[src/rtl/inst_loader_if.sv]
// Byte-stream handshake and Inst_mem write port shared by the boot loader and its peers.
// The master view is the loader: it sinks stream bytes and drives the memory write port.
interface inst_loader_if;
    logic        byte_valid;
    logic [7:0]  byte_data;
    logic        byte_ready;
    logic        mem_wr_en;
    logic [31:0] mem_addr;
    logic [31:0] mem_wdata;

    modport master (
        input  byte_valid, byte_data,
        output byte_ready, mem_wr_en, mem_addr, mem_wdata
    );

    modport slave (
        output byte_valid, byte_data,
        input  byte_ready, mem_wr_en, mem_addr, mem_wdata
    );
endinterface

[src/rtl/inst_loader.sv]
// Boot loader: packs a little-endian byte stream into words written to Inst_mem from
// address 0 while the core is held in reset, then releases the core after a short delay.
module inst_loader #(
    parameter int DEPTH       = 256,
    parameter int LEN_W       = 9,
    parameter int RELEASE_DLY = 2
) (
    input  logic              clk,
    input  logic              rst_n,
    input  logic              start,
    input  logic [LEN_W-1:0]  load_len,
    inst_loader_if.master     bus,
    output logic              rst_n_cpu,
    output logic              busy,
    output logic              done,
    output logic [31:0]       checksum
);

    localparam int DLY_W = $clog2(RELEASE_DLY + 1) + 1;

    typedef enum logic [2:0] {IDLE, RECV, WRITE, WAIT, RUN} state_t;

    state_t           state;
    state_t           state_nx;
    logic [LEN_W-1:0] len_q;
    logic [LEN_W-1:0] index;
    logic [LEN_W-1:0] len_sel;
    logic [1:0]       bcnt;
    logic [23:0]      word_lo;
    logic [DLY_W-1:0] dly_cnt;
    logic             accept;
    logic             launch;
    logic             last_word;
    logic             dly_done;
    logic             ready_d;
    logic             wr_en_d;
    logic             busy_d;
    logic             run_d;

    // byte_ready is a register that is high exactly while in RECV
    assign accept    = bus.byte_valid && bus.byte_ready;
    assign launch    = start && ((state == IDLE) || (state == RUN));
    assign len_sel   = (load_len > LEN_W'(DEPTH)) ? LEN_W'(DEPTH) : load_len;
    assign last_word = (index + LEN_W'(1)) == len_q;
    assign dly_done  = dly_cnt == DLY_W'(RELEASE_DLY);

    always_ff @(posedge clk or negedge rst_n) begin
        if (!rst_n) begin
            state          <= IDLE;
            len_q          <= '0;
            index          <= '0;
            bcnt           <= '0;
            word_lo        <= '0;
            dly_cnt        <= '0;
            bus.byte_ready <= 1'b0;
            bus.mem_wr_en  <= 1'b0;
            bus.mem_addr   <= '0;
            bus.mem_wdata  <= '0;
            rst_n_cpu      <= 1'b0;
            busy           <= 1'b0;
            done           <= 1'b0;
            checksum       <= '0;
        end else begin
            state          <= state_nx;
            bus.byte_ready <= ready_d;
            bus.mem_wr_en  <= wr_en_d;
            busy           <= busy_d;
            done           <= run_d;
            rst_n_cpu      <= run_d;
            dly_cnt        <= (state == WAIT) ? dly_cnt + DLY_W'(1) : '0;

            if (launch) begin
                len_q    <= len_sel;
                index    <= '0;
                bcnt     <= '0;
                checksum <= '0;
            end

            // The fourth byte goes straight into mem_wdata so the word is ready in WRITE
            if (accept) begin
                bcnt <= bcnt + 2'd1;
                case (bcnt)
                    2'd0: word_lo[7:0]   <= bus.byte_data;
                    2'd1: word_lo[15:8]  <= bus.byte_data;
                    2'd2: word_lo[23:16] <= bus.byte_data;
                    default: begin
                        bus.mem_wdata <= {bus.byte_data, word_lo};
                        bus.mem_addr  <= 32'({index, 2'b00});
                    end
                endcase
            end

            if (state == WRITE) begin
                checksum <= checksum + bus.mem_wdata;
                index    <= index + LEN_W'(1);
            end
        end
    end

    always_comb begin
        state_nx = state;
        case (state)
            IDLE, RUN: if (launch) state_nx = (len_sel == '0) ? WAIT : RECV;
            RECV:      if (accept && (bcnt == 2'd3)) state_nx = WRITE;
            WRITE:     state_nx = last_word ? WAIT : RECV;
            WAIT:      if (dly_done) state_nx = RUN;
            default:   state_nx = IDLE;
        endcase
    end

    always_comb begin
        ready_d = (state_nx == RECV);
        wr_en_d = (state_nx == WRITE);
        busy_d  = (state_nx == RECV) || (state_nx == WRITE) || (state_nx == WAIT);
        run_d   = (state_nx == RUN);
    end

endmodule

[src/flat_wrapper.sv]
// flat-port wrapper written by rule: the top's interface ports become plain ports
module inst_loader_flat 
#(
    parameter int DEPTH       = 256,
    parameter int LEN_W       = 9,
    parameter int RELEASE_DLY = 2
)
  (clk, rst_n, start, load_len, rst_n_cpu, busy, done, checksum, bus_byte_valid, bus_byte_data, bus_byte_ready, bus_mem_wr_en, bus_mem_addr, bus_mem_wdata);
  inst_loader_if bus_i ();
  input  logic clk;
  input  logic rst_n;
  input  logic start;
  input  logic [LEN_W-1:0] load_len;
  output logic rst_n_cpu;
  output logic busy;
  output logic done;
  output logic [31:0] checksum;
  input wire logic [$bits(bus_i.byte_valid)-1:0] bus_byte_valid;
  input wire logic [$bits(bus_i.byte_data)-1:0] bus_byte_data;
  output wire logic [$bits(bus_i.byte_ready)-1:0] bus_byte_ready;
  output wire logic [$bits(bus_i.mem_wr_en)-1:0] bus_mem_wr_en;
  output wire logic [$bits(bus_i.mem_addr)-1:0] bus_mem_addr;
  output wire logic [$bits(bus_i.mem_wdata)-1:0] bus_mem_wdata;
  assign bus_i.byte_valid = bus_byte_valid;
  assign bus_i.byte_data = bus_byte_data;
  assign bus_byte_ready = bus_i.byte_ready;
  assign bus_mem_wr_en = bus_i.mem_wr_en;
  assign bus_mem_addr = bus_i.mem_addr;
  assign bus_mem_wdata = bus_i.mem_wdata;
  inst_loader #(.DEPTH(DEPTH), .LEN_W(LEN_W), .RELEASE_DLY(RELEASE_DLY)) u_core (.clk(clk), .rst_n(rst_n), .start(start), .load_len(load_len), .bus(bus_i), .rst_n_cpu(rst_n_cpu), .busy(busy), .done(done), .checksum(checksum));
endmodule
[config.mk]
export PLATFORM = ihp-sg13g2
export DESIGN_NAME = inst_loader_flat
export DESIGN_NICKNAME = d
export VERILOG_FILES = /design/src/rtl/inst_loader_if.sv /design/src/rtl/inst_loader.sv /design/src/flat_wrapper.sv
export SDC_FILE = /design/constraint.sdc
export NUM_CORES = 1
export LEC_CHECK = 0
export ABC_AREA = 1
export BUFFER_PORTS_ARGS = -buffer_cell sg13g2_buf_2
export CAP_MARGIN = 20
export CORE_MARGIN = 24
export CORE_UTILIZATION = 50
export CTS_BUF_LIST = sg13g2_buf_4 sg13g2_buf_8
export DETAILED_ROUTE_END_ITERATION = 10
export PLACE_DENSITY = 0.72
export RECOVER_POWER = 50
export REMOVE_ABC_BUFFERS = 1
export SKIP_CTS_REPAIR_TIMING = 1
export SYNTH_ARGS = -nofsm -noshare
export SYNTH_HDL_FRONTEND = slang
export SYNTH_SLANG_ARGS = --single-unit
[constraint.sdc]
create_clock -name clk -period 4.9 [get_ports clk]
set_clock_uncertainty 0.2 [all_clocks]
set_input_delay 0.245 -clock clk [delete_from_list [all_inputs] [get_ports clk]]
set_output_delay 0.245 -clock clk [all_outputs]
set_load 0.03 [all_outputs]
# Yosys cells after proc, flatten, opt, wreduce, memory -nomap -nowiden
# Index checks and enable logic that the tools add are counted.
# totals
regBits	127
inputBits	21
wordCells	65
# op_classes
addsub	4
order_cmp	1
n_eq_ne	13
n_mux	14
n_bitwise	1
reduce_logical	17
# op_table
op	n
$mux W32	2
$add A32 B32 Y32	1
$mux W9	3
$eq A3 B2 Y1 const B	5
$mux W3	4
$pmux W3 S4	1
$add A9 B1 Y9 const B	1
$eq A9 B9 Y1	1
$gt A9 B9 Y1 const B	1
$logic_not A9 Y1	1
$mux W2	4
$reduce_and A2 Y1	4
$eq A3 B1 Y1 const B	2
$eq A3 B3 Y1 const B	2
$eq A2 B2 Y1 const B	2
$reduce_bool A2 Y1	2
$add A3 B1 Y3 const B	1
$logic_and A1 B1 Y1	3
$logic_not A3 Y1	1
$logic_or A1 B1 Y1	3
$reduce_or A3 Y1	1
$add A2 B1 Y2 const B	1
$eq A2 B1 Y1 const B	1
$logic_not A2 Y1	1
other kinds (2)	2

# Depth between registers and ports, before layout
# Gate-level depths: netlist of the first run.
# logic_depth
depth_word	9
mapped_depth	34
depth_no_buf	34

# Least setup slack after synthesis of the first run
# Ideal clock, no wire load.
# synth_timing
path_kind	reg2reg
startpoint	reg, netlist name u_core.bus.mem_wdata[0]
endpoint	reg u_core.checksum[30]
setup_time_ps	118
t_arrival_ps	2229
t_required_ps	4582
slack_ps	2353
path_stages_with_launch	35
path_buffers	0
period_less_slack_ps	2547
path_cell_list	dfrbpq_1 -> nand2_2 -> o21ai_1 -> nand2_2 -> nand3_1 -> nand3_1 -> nand2_2 -> nand3_1 -> nand2_2 -> nand3_1 -> nand2_2 -> nand2_2 -> nand2_2 -> nand2_2 -> nand2_2 -> nand2_2 -> nand2_2 -> nand2_2 -> nand2_2 -> nand2_2 -> nand2_2 -> nand2_2 -> nand2_2 -> nand2_2 -> nand2_2 -> nand2_2 -> nand2_2 -> nand3_1 -> nand2_2 -> nand3_1 -> nand2_2 -> nand2_1 -> nand2_1 -> nand3_1 -> nand2_1
# synth_between
elab_chain_len	2
# synth_lines
item	line	rtl
$add A32 B32 Y32	inst_loader.sv:94	checksum <= checksum + bus.mem_wdata;
$mux W32	inst_loader.sv:93	if (state == WRITE) begin
end signal, assigned	inst_loader.sv:94	
end, declared	inst_loader.sv:16	output logic [31:0] checksum
# Every way passes these cells.
# A chain may end at the register's enable or synchronous reset.

# Final worst setup path of the first run
# layout_timing
startpoint	reg, netlist name u_core.bus.mem_wdata[0]
endpoint	reg u_core.checksum[30]
# layout_between
elab_chain_len	2
# layout_lines
item	line
$add A32 B32 Y32	inst_loader.sv:94
$mux W32	inst_loader.sv:93
# Every way passes these cells.

==> results.json, run 1 <==
{
  "fin_area_sq_um": 14020,
  "routed_wl_microns": 23260,
  "synth-seq-area-share_pct": 52.86,
  "drv_slew": 0,
  "cp.required_ns": 4.88,
  "initial_core_util_pct": 51.89,
  "netlist.area_leader.share_pct": 52.86,
  "cts_sinks": 126,
  "synth.avg_cell_area_sq_um": 14.84,
  "fillers": 1212,
  "fmax_mhz": 356.7,
  "irDropWorstVdd_mv": 3.157,
  "grtUsageTotal_pct": 7.798,
  "io_pins": 122,
  "insertion_delay_ns": 0.30,
  "worst_path_max_delay_cell": "dfrbpq_1",
  "netlist_instances": 787,
  "rsz0062_at_grt": "no",
  "crit_path_frequent_cell": "nand2_2",
  "synthTopCellsByArea": "dfrbpq_1 53%, nand2_1 9.1%, o21ai_1 8.8%",
  "cts_buffers": 49,
  "worstPathArrival_ns": 2.79,
  "avgViaCountPerCell": 5.553,
  "die_area_sq_um": 40330,
  "finalSetupViolations": 0,
  "path_max_fanout": 4,
  "grt_overflow": 0,
  "slew_headroom_pct": 88.62,
  "htree_levels": 5,
  "end_kind": "flop",
  "multi_input_area_sq_um": 4560,
  "synth_warnings": 1,
  "power_density_nw_per_um2": 326.4,
  "p_leak_nw": 608.0,
  "maxCapViolations": 0,
  "finalWeightedCongestion": 0.5179,
  "vias": 5431,
  "synth_area_sq_um": 11680,
  "path_class": "flop to flop",
  "crit_path_max_incr_delay_ns": 0.20,
  "synth_seq_cells": 126,
  "tightest_slew_ns": 0.2854,
  "layout_common_cells": "146 x nand2_1, 126 x buf_1, 126 x dfrbpq_1",
  "whs_ns": 0.01211,
  "wire_per_inst_microns": 23.78,
  "cts_root_buffer": "buf_8",
  "final_net_count": 999,
  "clk_path_buf_depth": 3,
  "hold_violations": 0,
  "first_iter_violations": 301,
  "diodes": 0,
  "grt_max_degree": 17,
  "yosysTopAreaCell": "dfrbpq_1",
  "critPathLaunchType": "flop",
  "placed_area_sq_um": 12760,
  "n_tap_cell": 0,
  "die_w_microns": 200.8,
  "hpwl_microns": 18230,
  "status": "finished, violations left",
  "portBuffers": 98,
  "violations": "fanout limit",
  "grt_pass1_vias": 5379,
  "first_pass_iters": 4,
  "ant_nets": 0,
  "die_h_microns": 200.8,
  "mostFrequentLayoutCell": "nand2_1",
  "hold_path.class": "primary input to flop",
  "setup_tns_ns": 0,
  "fin_crit_ns": 2.803,
  "grt_pass1_wl_microns": 35730,
  "drc": 0,
  "setup_slack_ns": 2.097,
  "synth_cell_types": 25,
  "row_count": 39,
  "clkTransAtPathRegs_ns": 0.02,
  "drive_gt1_share_pct": 10.02,
  "antenna_found_initial": 0,
  "core_region_area_sq_um": 22500,
  "seq_area_sq_um": 6173,
  "cts_tree": "done",
  "drv_fanout": 1,
  "syn_to_final_growth_pct": 20.09,
  "finalCritPeriodShare_pct": 57.21,
  "place_ws_ns": 2.096
}
==> path summary, 6_finish.rpt <==
check,to,cells past startpoint,from,slack (ns)
worst max-delay path,u_core.checksum[30],34,u_core.bus.mem_wdata[0],2.10
worst min-delay path,u_core.bus.mem_wdata[30],3,bus_byte_data[6],0.01
worst max register to register,u_core.checksum[30],34,u_core.bus.mem_wdata[0],2.10
worst min register to register,u_core.dly_cnt[0],1,u_core.dly_cnt[0],0.09
max in group asynchronous,u_core.bus.mem_wdata[21],6,rst_n,3.12
min in group asynchronous,u_core.dly_cnt[0],2,rst_n,0.40
==> Yosys cell counts, drive strengths merged <==
cell,number
nand2b,13
nand2,174
a21o,1
tielo,1
or4,1
nor3,7
nor2,59
nor4,2
xor2,7
inv,115
nand4,2
xnor2,14
a21oi,43
o21ai,113
nand3b,2
buf,42
dfrbpq,126
and2,4
mux2,19
nor2b,9
nand3,33
==> cells by family after synthesis <==
kind of cell	after synthesis	share of synthesized area, %
other cells	1	0.06215
buf+inv	157	8.033
simple gates	306	21.26
flops	126	52.86
xor+xnor	21	2.610
mux	19	2.952
compound gates	157	12.23
==> final cells by class <==
type	instances	share of cell area [%]
Sequential cell	126	44.02
Multi-Input combinational cell	503	32.51
Timing Repair Buffer	160	9.497
Clock buffer	49	8.242
Inverter	115	4.464
Tie cell	23	1.190
Clock inverter	2	0.07763
==> per-layer routing <==
metal / wire length (microns) / vias to the layer above / global-route usage (%)
Metal4: 520 / 0 / 0
Metal2: 12140 / 2415 / 19.00
Metal1: - / 2952 / -
Metal3: 10590 / 64 / 12.83
Metal5: 0 / - / 0
==> report_power, final <==
group / switching (mW) / internal [mW] / total, mW
Combinational: 0.872 / 0.436 / 1.31
Sequential: 0.206 / 1.99 / 2.20
Clock: 0.339 / 0.730 / 1.07
Total: 1.42 / 3.16 / 4.58
==> flip-flops by register name, summed over array words and instances (netlist names), 2 cells and up <==
signal / flops
u_core.bcnt: 2
u_core.dly_cnt: 3
u_core.len_q: 9
u_core.bus.mem_addr: 9
u_core.index: 9
u_core.checksum: 32
u_core.state: 2
u_core.word_lo: 24
u_core.bus.mem_wdata: 32
==> critical path, delay by kind of cell (launching register included) <==
family	cells	cell delay [ns]
DFF	1	0.20
and+or+nand+nor	33	2.19
AOI/OAI and AO/OA	1	0.15
==> through the flow <==
| stage | std cells | utilization (%) | total power [mW] |
|---|---|---|---|
| finish | 978 | 62.32 | 4.578 |
| global placement | 912 | 56.68 | 3.554 |
| detailed placement | 912 | 56.68 | 3.580 |
| floorplan | 767 | - | 3.103 |
| CTS | 963 | 61.87 | 4.658 |
| global route | 978 | 62.32 | 4.838 |
Note: power is estimated with default switching activity, not from simulation.
==> inputs of run 2 (changes only) <==
--- a/config.mk
+++ b/config.mk
@@ -12,7 +12,7 @@
 export CORE_UTILIZATION = 50
 export CTS_BUF_LIST = sg13g2_buf_4 sg13g2_buf_8
 export DETAILED_ROUTE_END_ITERATION = 10
-export PLACE_DENSITY = 0.72
+export PLACE_DENSITY = 0.75
 export RECOVER_POWER = 50
 export REMOVE_ABC_BUFFERS = 1
 export SKIP_CTS_REPAIR_TIMING = 1
==> constraint.sdc (replaced) <==
create_clock -name clk -period 2.38 [get_ports clk]
set_clock_uncertainty 0.2 [all_clocks]
set_input_delay 0.119 -clock clk [delete_from_list [all_inputs] [get_ports clk]]
set_output_delay 0.119 -clock clk [all_outputs]
set_load 0.03 [all_outputs]
==> run 2 against run 1 <==
Net effect:
- the run ends with fanout limit, setup timing unresolved
- critical path depth is 2 higher
- sequential power is 110% higher
- design area is 4.5% higher
- count of clock-buffer cells in the layout did not move
- power grew 110%
- cell count is 5.6% higher
- sequential share of layout area is 1.8 points lower
- hold slack gained 0.074 ns
- via count rose by 3.6%
- non-clock buffer count rose by 55
- critical endpoint is now u_core.checksum[31]
==> results.json, run 2 (synthesis results as in run 1) <==
{
  "cts_sinks": 126,
  "setup_slack_ns": -0.2428,
  "finalSetupViolations": 5,
  "die_h_microns": 200.8,
  "drc": 0,
  "worstSetupEndpoint": "u_core.checksum[31]",
  "drv_slew": 0,
  "power_density_nw_per_um2": 659.2,
  "layout_common_cells": "142 x buf_1, 136 x nand2_1, 123 x dfrbpq_1",
  "path_class": "flop to flop",
  "die_area_sq_um": 40330,
  "cts_root_buffer": "buf_8",
  "tightest_slew_ns": 0.2343,
  "core_region_area_sq_um": 22500,
  "cts_buffers": 49,
  "worst_path_max_delay_cell": "dfrbpq_1",
  "violations": "fanout limit, setup timing",
  "avgViaCountPerCell": 5.449,
  "cts_tree": "done",
  "grt_overflow": 0,
  "mostFrequentLayoutCell": "buf_1",
  "drv_fanout": 1,
  "initial_core_util_pct": 51.89,
  "path_depth": 36,
  "path_max_fanout": 3,
  "io_pins": 122,
  "row_count": 39,
  "fillers": 1162,
  "hpwl_microns": 18510,
  "fmax_mhz": 381.3,
  "clk_path_buf_depth": 3,
  "top_regs": "u_core.bus.mem_wdata (32), u_core.checksum (32), u_core.word_lo (24)",
  "fin_crit_ns": 2.623,
  "grtUsageTotal_pct": 8.100,
  "crit_path_frequent_cell": "nand2_2",
  "dp.cells": 950,
  "wire_per_inst_microns": 23.98,
  "crit_path_max_incr_delay_ns": 0.18,
  "hp-start": "u_core.word_lo[16]",
  "end_kind": "flop",
  "crit_buf_inv": 2,
  "cp.required_ns": 2.36,
  "slew_headroom_pct": 90.66,
  "insertion_delay_ns": 0.30,
  "first_pass_iters": 5,
  "grt_pass1_vias": 5560,
  "crit_family": "simple AND/OR/NAND/NOR gates",
  "post_layout_nonfiller_instances": 1033,
  "setup_tns_ns": -0.9309,
  "irDropWorstVdd_mv": 9.541,
  "cp-startpoint": "u_core.bus.mem_wdata[0]",
  "final_net_count": 1054,
  "htree_levels": 5,
  "maxCapViolations": 0,
  "r2r_slack_ns": -0.24,
  "drive_gt1_share_pct": 13.55,
  "clkTransAtPathRegs_ns": 0.02,
  "syn_to_final_growth_pct": 25.44,
  "regToRegEndpoint": "u_core.checksum[31]",
  "worst_r2r_path_depth": 36,
  "vias": 5629,
  "portBuffers": 98,
  "hold_path.class": "flop to flop",
  "p_leak_nw": 583.2,
  "ant_nets": 0,
  "n_tap_cell": 0,
  "hold_violations": 0,
  "antenna_found_initial": 0,
  "routed_wl_microns": 24770,
  "finalCritPeriodShare_pct": 110.2,
  "status": "finished, violations left",
  "grt_pass1_wl_microns": 36940,
  "timing.rr.start": "u_core.bus.mem_wdata[0]",
  "grt_max_degree": 17,
  "first_iter_violations": 318,
  "diodes": 0,
  "finalWeightedCongestion": 0.5138,
  "rsz0062_at_grt": "yes",
  "critPathLaunchType": "flop",
  "die_w_microns": 200.8,
  "worstPathArrival_ns": 2.60
}
[run 2: how the worst min path moves through the flow]
| stage | to | slack, ns | cells after the start |
|---|---|---|---|
| floorplan | u_core.bcnt[0] | 0.02 | 0 |
| global placement | u_core.word_lo[16] | 0.08 | 2 |
| detailed placement | u_core.word_lo[16] | 0.08 | 2 |
| CTS | u_core.len_q[5] | -0.23 | 3 |
| global route | u_core.word_lo[15] | 0.1 | 2 |
| finish | u_core.word_lo[16] | 0.09 | 2 |
[run 2: worst reg2reg max path, delay by kind of cell, from the launching register on]
family                 cells  stage delay (ns)
AND/OR/NAND/NOR           33             1.85
flip-flops                 1             0.18
AO/OA/AOI/OAI              1             0.10
buffers and inverters      2             0.18
[run 2: layer usage]
layer / wire length [microns] / global-route usage [%]
Metal2: 13490 / 20.27
Metal3: 10660 / 12.92
Metal4: 620 / 0
Metal5: 0 / 0
[run 2: metrics by stage]
step / setup WS, ns / instance area, sq um / utilization (%) / hold WS, ns / total power [mW]
6_report: -0.2428 / 14650 / 65.09 / 0.08621 / 9.655
3_3_place_gp: -0.1473 / 13030 / 57.93 / 0.07802 / 7.379
4_1_cts: -0.2231 / 14200 / 63.11 / -0.2262 / 9.703
3_5_place_dp: -0.1806 / 13030 / 57.93 / 0.08115 / 7.449
5_1_grt: -0.4855 / 14650 / 65.09 / 0.09618 / 10.18
2_1_floorplan: -0.1872 / 11530 / - / 0.01601 / 6.389
[run 2: power by group]
group	switching (mW)	internal, mW
clock	0.728	1.50
sequential	0.430	4.11
combinational	1.88	1.01
total	3.03	6.62
[run 2: final cells by class]
cell class	count	area, sq um	area share (%)
tie cells	23	166.9	1.140
flip-flops and latches	126	6178	42.18
multi-input cells	503	4614	31.50
repair buffers	215	1896	12.94
clock buffers	49	1156	7.890
inverters	115	626.0	4.273
clock inverters	2	10.89	0.07432
==> inputs of run 3 (changes only) <==
--- a/config.mk
+++ b/config.mk
@@ -8,11 +8,13 @@
 export ABC_AREA = 1
 export BUFFER_PORTS_ARGS = -buffer_cell sg13g2_buf_2
 export CAP_MARGIN = 20
+export CELL_PAD_IN_SITES_DETAIL_PLACEMENT = 2
+export CELL_PAD_IN_SITES_GLOBAL_PLACEMENT = 2
 export CORE_MARGIN = 24
-export CORE_UTILIZATION = 50
+export CORE_UTILIZATION = 33
 export CTS_BUF_LIST = sg13g2_buf_4 sg13g2_buf_8
 export DETAILED_ROUTE_END_ITERATION = 10
-export PLACE_DENSITY = 0.75
+export PLACE_DENSITY = 0.77
 export RECOVER_POWER = 50
 export REMOVE_ABC_BUFFERS = 1
 export SKIP_CTS_REPAIR_TIMING = 1
==> run 3 against run 2 <==
Net effect:
- the flow still finishes with violations (fanout limit, setup timing)
- cell count increased by 4.4%
- design area increased by 2.6%
- largest power group unchanged
- flip-flop and latch count unchanged
- utilization decreased by 22 points
==> results.json, run 3 (synthesis results as in run 1) <==
{
  "routed_wl_microns": 32540,
  "post_layout_nonfiller_instances": 1078,
  "fillers": 2370,
  "diodes": 0,
  "seq_area_sq_um": 6180,
  "violations": "fanout limit, setup timing",
  "cts_root_buffer": "buf_8",
  "setup_tns_ns": -2.753,
  "cts_sinks": 126,
  "die_area_sq_um": 55750,
  "die_h_microns": 236.1,
  "grt_pass1_wl_microns": 44920,
  "worstPathArrival_ns": 2.74,
  "vias": 6030,
  "final_net_count": 1099,
  "path_max_fanout": 2,
  "row_count": 49,
  "drc": 0,
  "finalSetupViolations": 10,
  "cts_tree": "done",
  "initial_core_util_pct": 33.59,
  "insertion_delay_ns": 0.31,
  "setup_slack_ns": -0.6798,
  "slew_headroom_pct": 85.68,
  "path_class": "flop to output pin",
  "htree_levels": 5,
  "crit_buf_inv": 29,
  "clkTransAtPathRegs_ns": 0.03,
  "wire_per_inst_microns": 30.18,
  "drv_fanout": 1,
  "fin_crit_ns": 3.060,
  "p_leak_nw": 1289,
  "multi_input_area_sq_um": 4616,
  "cp.required_ns": 2.06,
  "crit_path_frequent_cell": "buf_1",
  "io_pins": 122,
  "cts_buffers": 49,
  "grt_max_degree": 17,
  "grt_overflow": 0,
  "hold_path.class": "primary input to flop",
  "finalCritPeriodShare_pct": 128.6,
  "syn_to_final_growth_pct": 28.73,
  "placed_area_sq_um": 13130,
  "grtUsageTotal_pct": 7.101,
  "rsz0062_at_grt": "yes",
  "fin_area_sq_um": 15030,
  "final_util_pct": 43.24,
  "first_iter_violations": 244,
  "drive_gt1_share_pct": 16.79,
  "dp.cells": 963,
  "end_kind": "output pin",
  "drv_slew": 0,
  "tightest_slew_ns": 0.3590,
  "finalWeightedCongestion": 0.5007,
  "irDropWorstVdd_mv": 12.94,
  "mostFrequentLayoutCell": "buf_1",
  "clk_path_buf_depth": 3,
  "die_w_microns": 236.1,
  "portBuffers": 98,
  "hold_violations": 0,
  "top_regs": "u_core.bus.mem_wdata (32), u_core.checksum (32), u_core.word_lo (24)",
  "n_tap_cell": 0,
  "layout_common_cells": "149 x buf_1, 137 x nand2_1, 122 x dfrbpq_1",
  "critPathLaunchType": "flop",
  "status": "finished, violations left",
  "fmax_mhz": 326.8,
  "hpwl_microns": 23120,
  "worst_path_max_delay_cell": "dfrbpq_2",
  "avgViaCountPerCell": 5.594,
  "antenna_found_initial": 0,
  "first_pass_iters": 4,
  "whs_ns": 0.02557,
  "core_region_area_sq_um": 34760,
  "crit_family": "buffers and inverters",
  "grt_pass1_vias": 6281,
  "maxCapViolations": 0,
  "crit_path_max_incr_delay_ns": 0.20,
  "ant_nets": 0,
  "power_density_nw_per_um2": 671.0
}
==> run 3: cell types whose count changed in the layout (fill, tap and decap cells not counted), sizes merged <==
cell         previous run  this run
buf                   236       283
dlygate4sd3            28        26
==> run 3: path summary, 6_finish.rpt <==
path / startpoint / endpoint / slack [ns] / depth (start not counted)
worst max-delay path: u_core.checksum[0] / checksum[0] / -0.68 / 29
worst min-delay path: bus_byte_valid / u_core.bcnt[0] / 0.03 / 4
worst max register to register: u_core.checksum[0] / u_core.checksum[0] / -0.53 / 32
worst min register to register: u_core.word_lo[17] / u_core.word_lo[17] / 0.09 / 2
max in group asynchronous: rst_n / u_core.bus.mem_wdata[11] / 1.30 / 4
min in group asynchronous: rst_n / u_core.index[7] / 0.13 / 2
==> run 3: routing by layer <==
metal   GRT usage (%)  vias up  routed length (microns)
Metal5              0        -                        8
Metal4              0        2                      593
Metal2          17.79     2815                    18550
Metal1              -     3149                        -
Metal3          11.30       64                    13380
==> run 3: per-stage QoR <==
step	setup WS [ns]	total power, mW
floorplan	-0.1872	6.389
global placement	-0.1482	7.521
detailed placement	-0.2750	7.630
CTS	-0.2879	9.931
global route	-0.8613	10.68
finish	-0.6798	10.09
==> run 3: final cells by class <==
type                            count  share of cell area (%)
Clock buffer                       49                   7.689
Multi-Input combinational cell    503                   30.71
Tie cell                           23                   1.110
Clock inverter                      2                 0.07242
Sequential cell                   126                   41.11
Timing Repair Buffer              260                   15.15
Inverter                          115                   4.164
==> run 3: power by group <==
group / switching [mW] / internal [mW]
clock: 0.756 / 1.51
sequential: 0.471 / 4.11
combinational: 2.08 / 1.16
total: 3.31 / 6.77
==> run 3: worst reg2reg max path: cells and delay by family (launching register included) <==
kind            cells  stage delay (ns)
simple gates        2             0.12
compound gates      1             0.08
buf+inv            29             2.16
flops               1             0.20
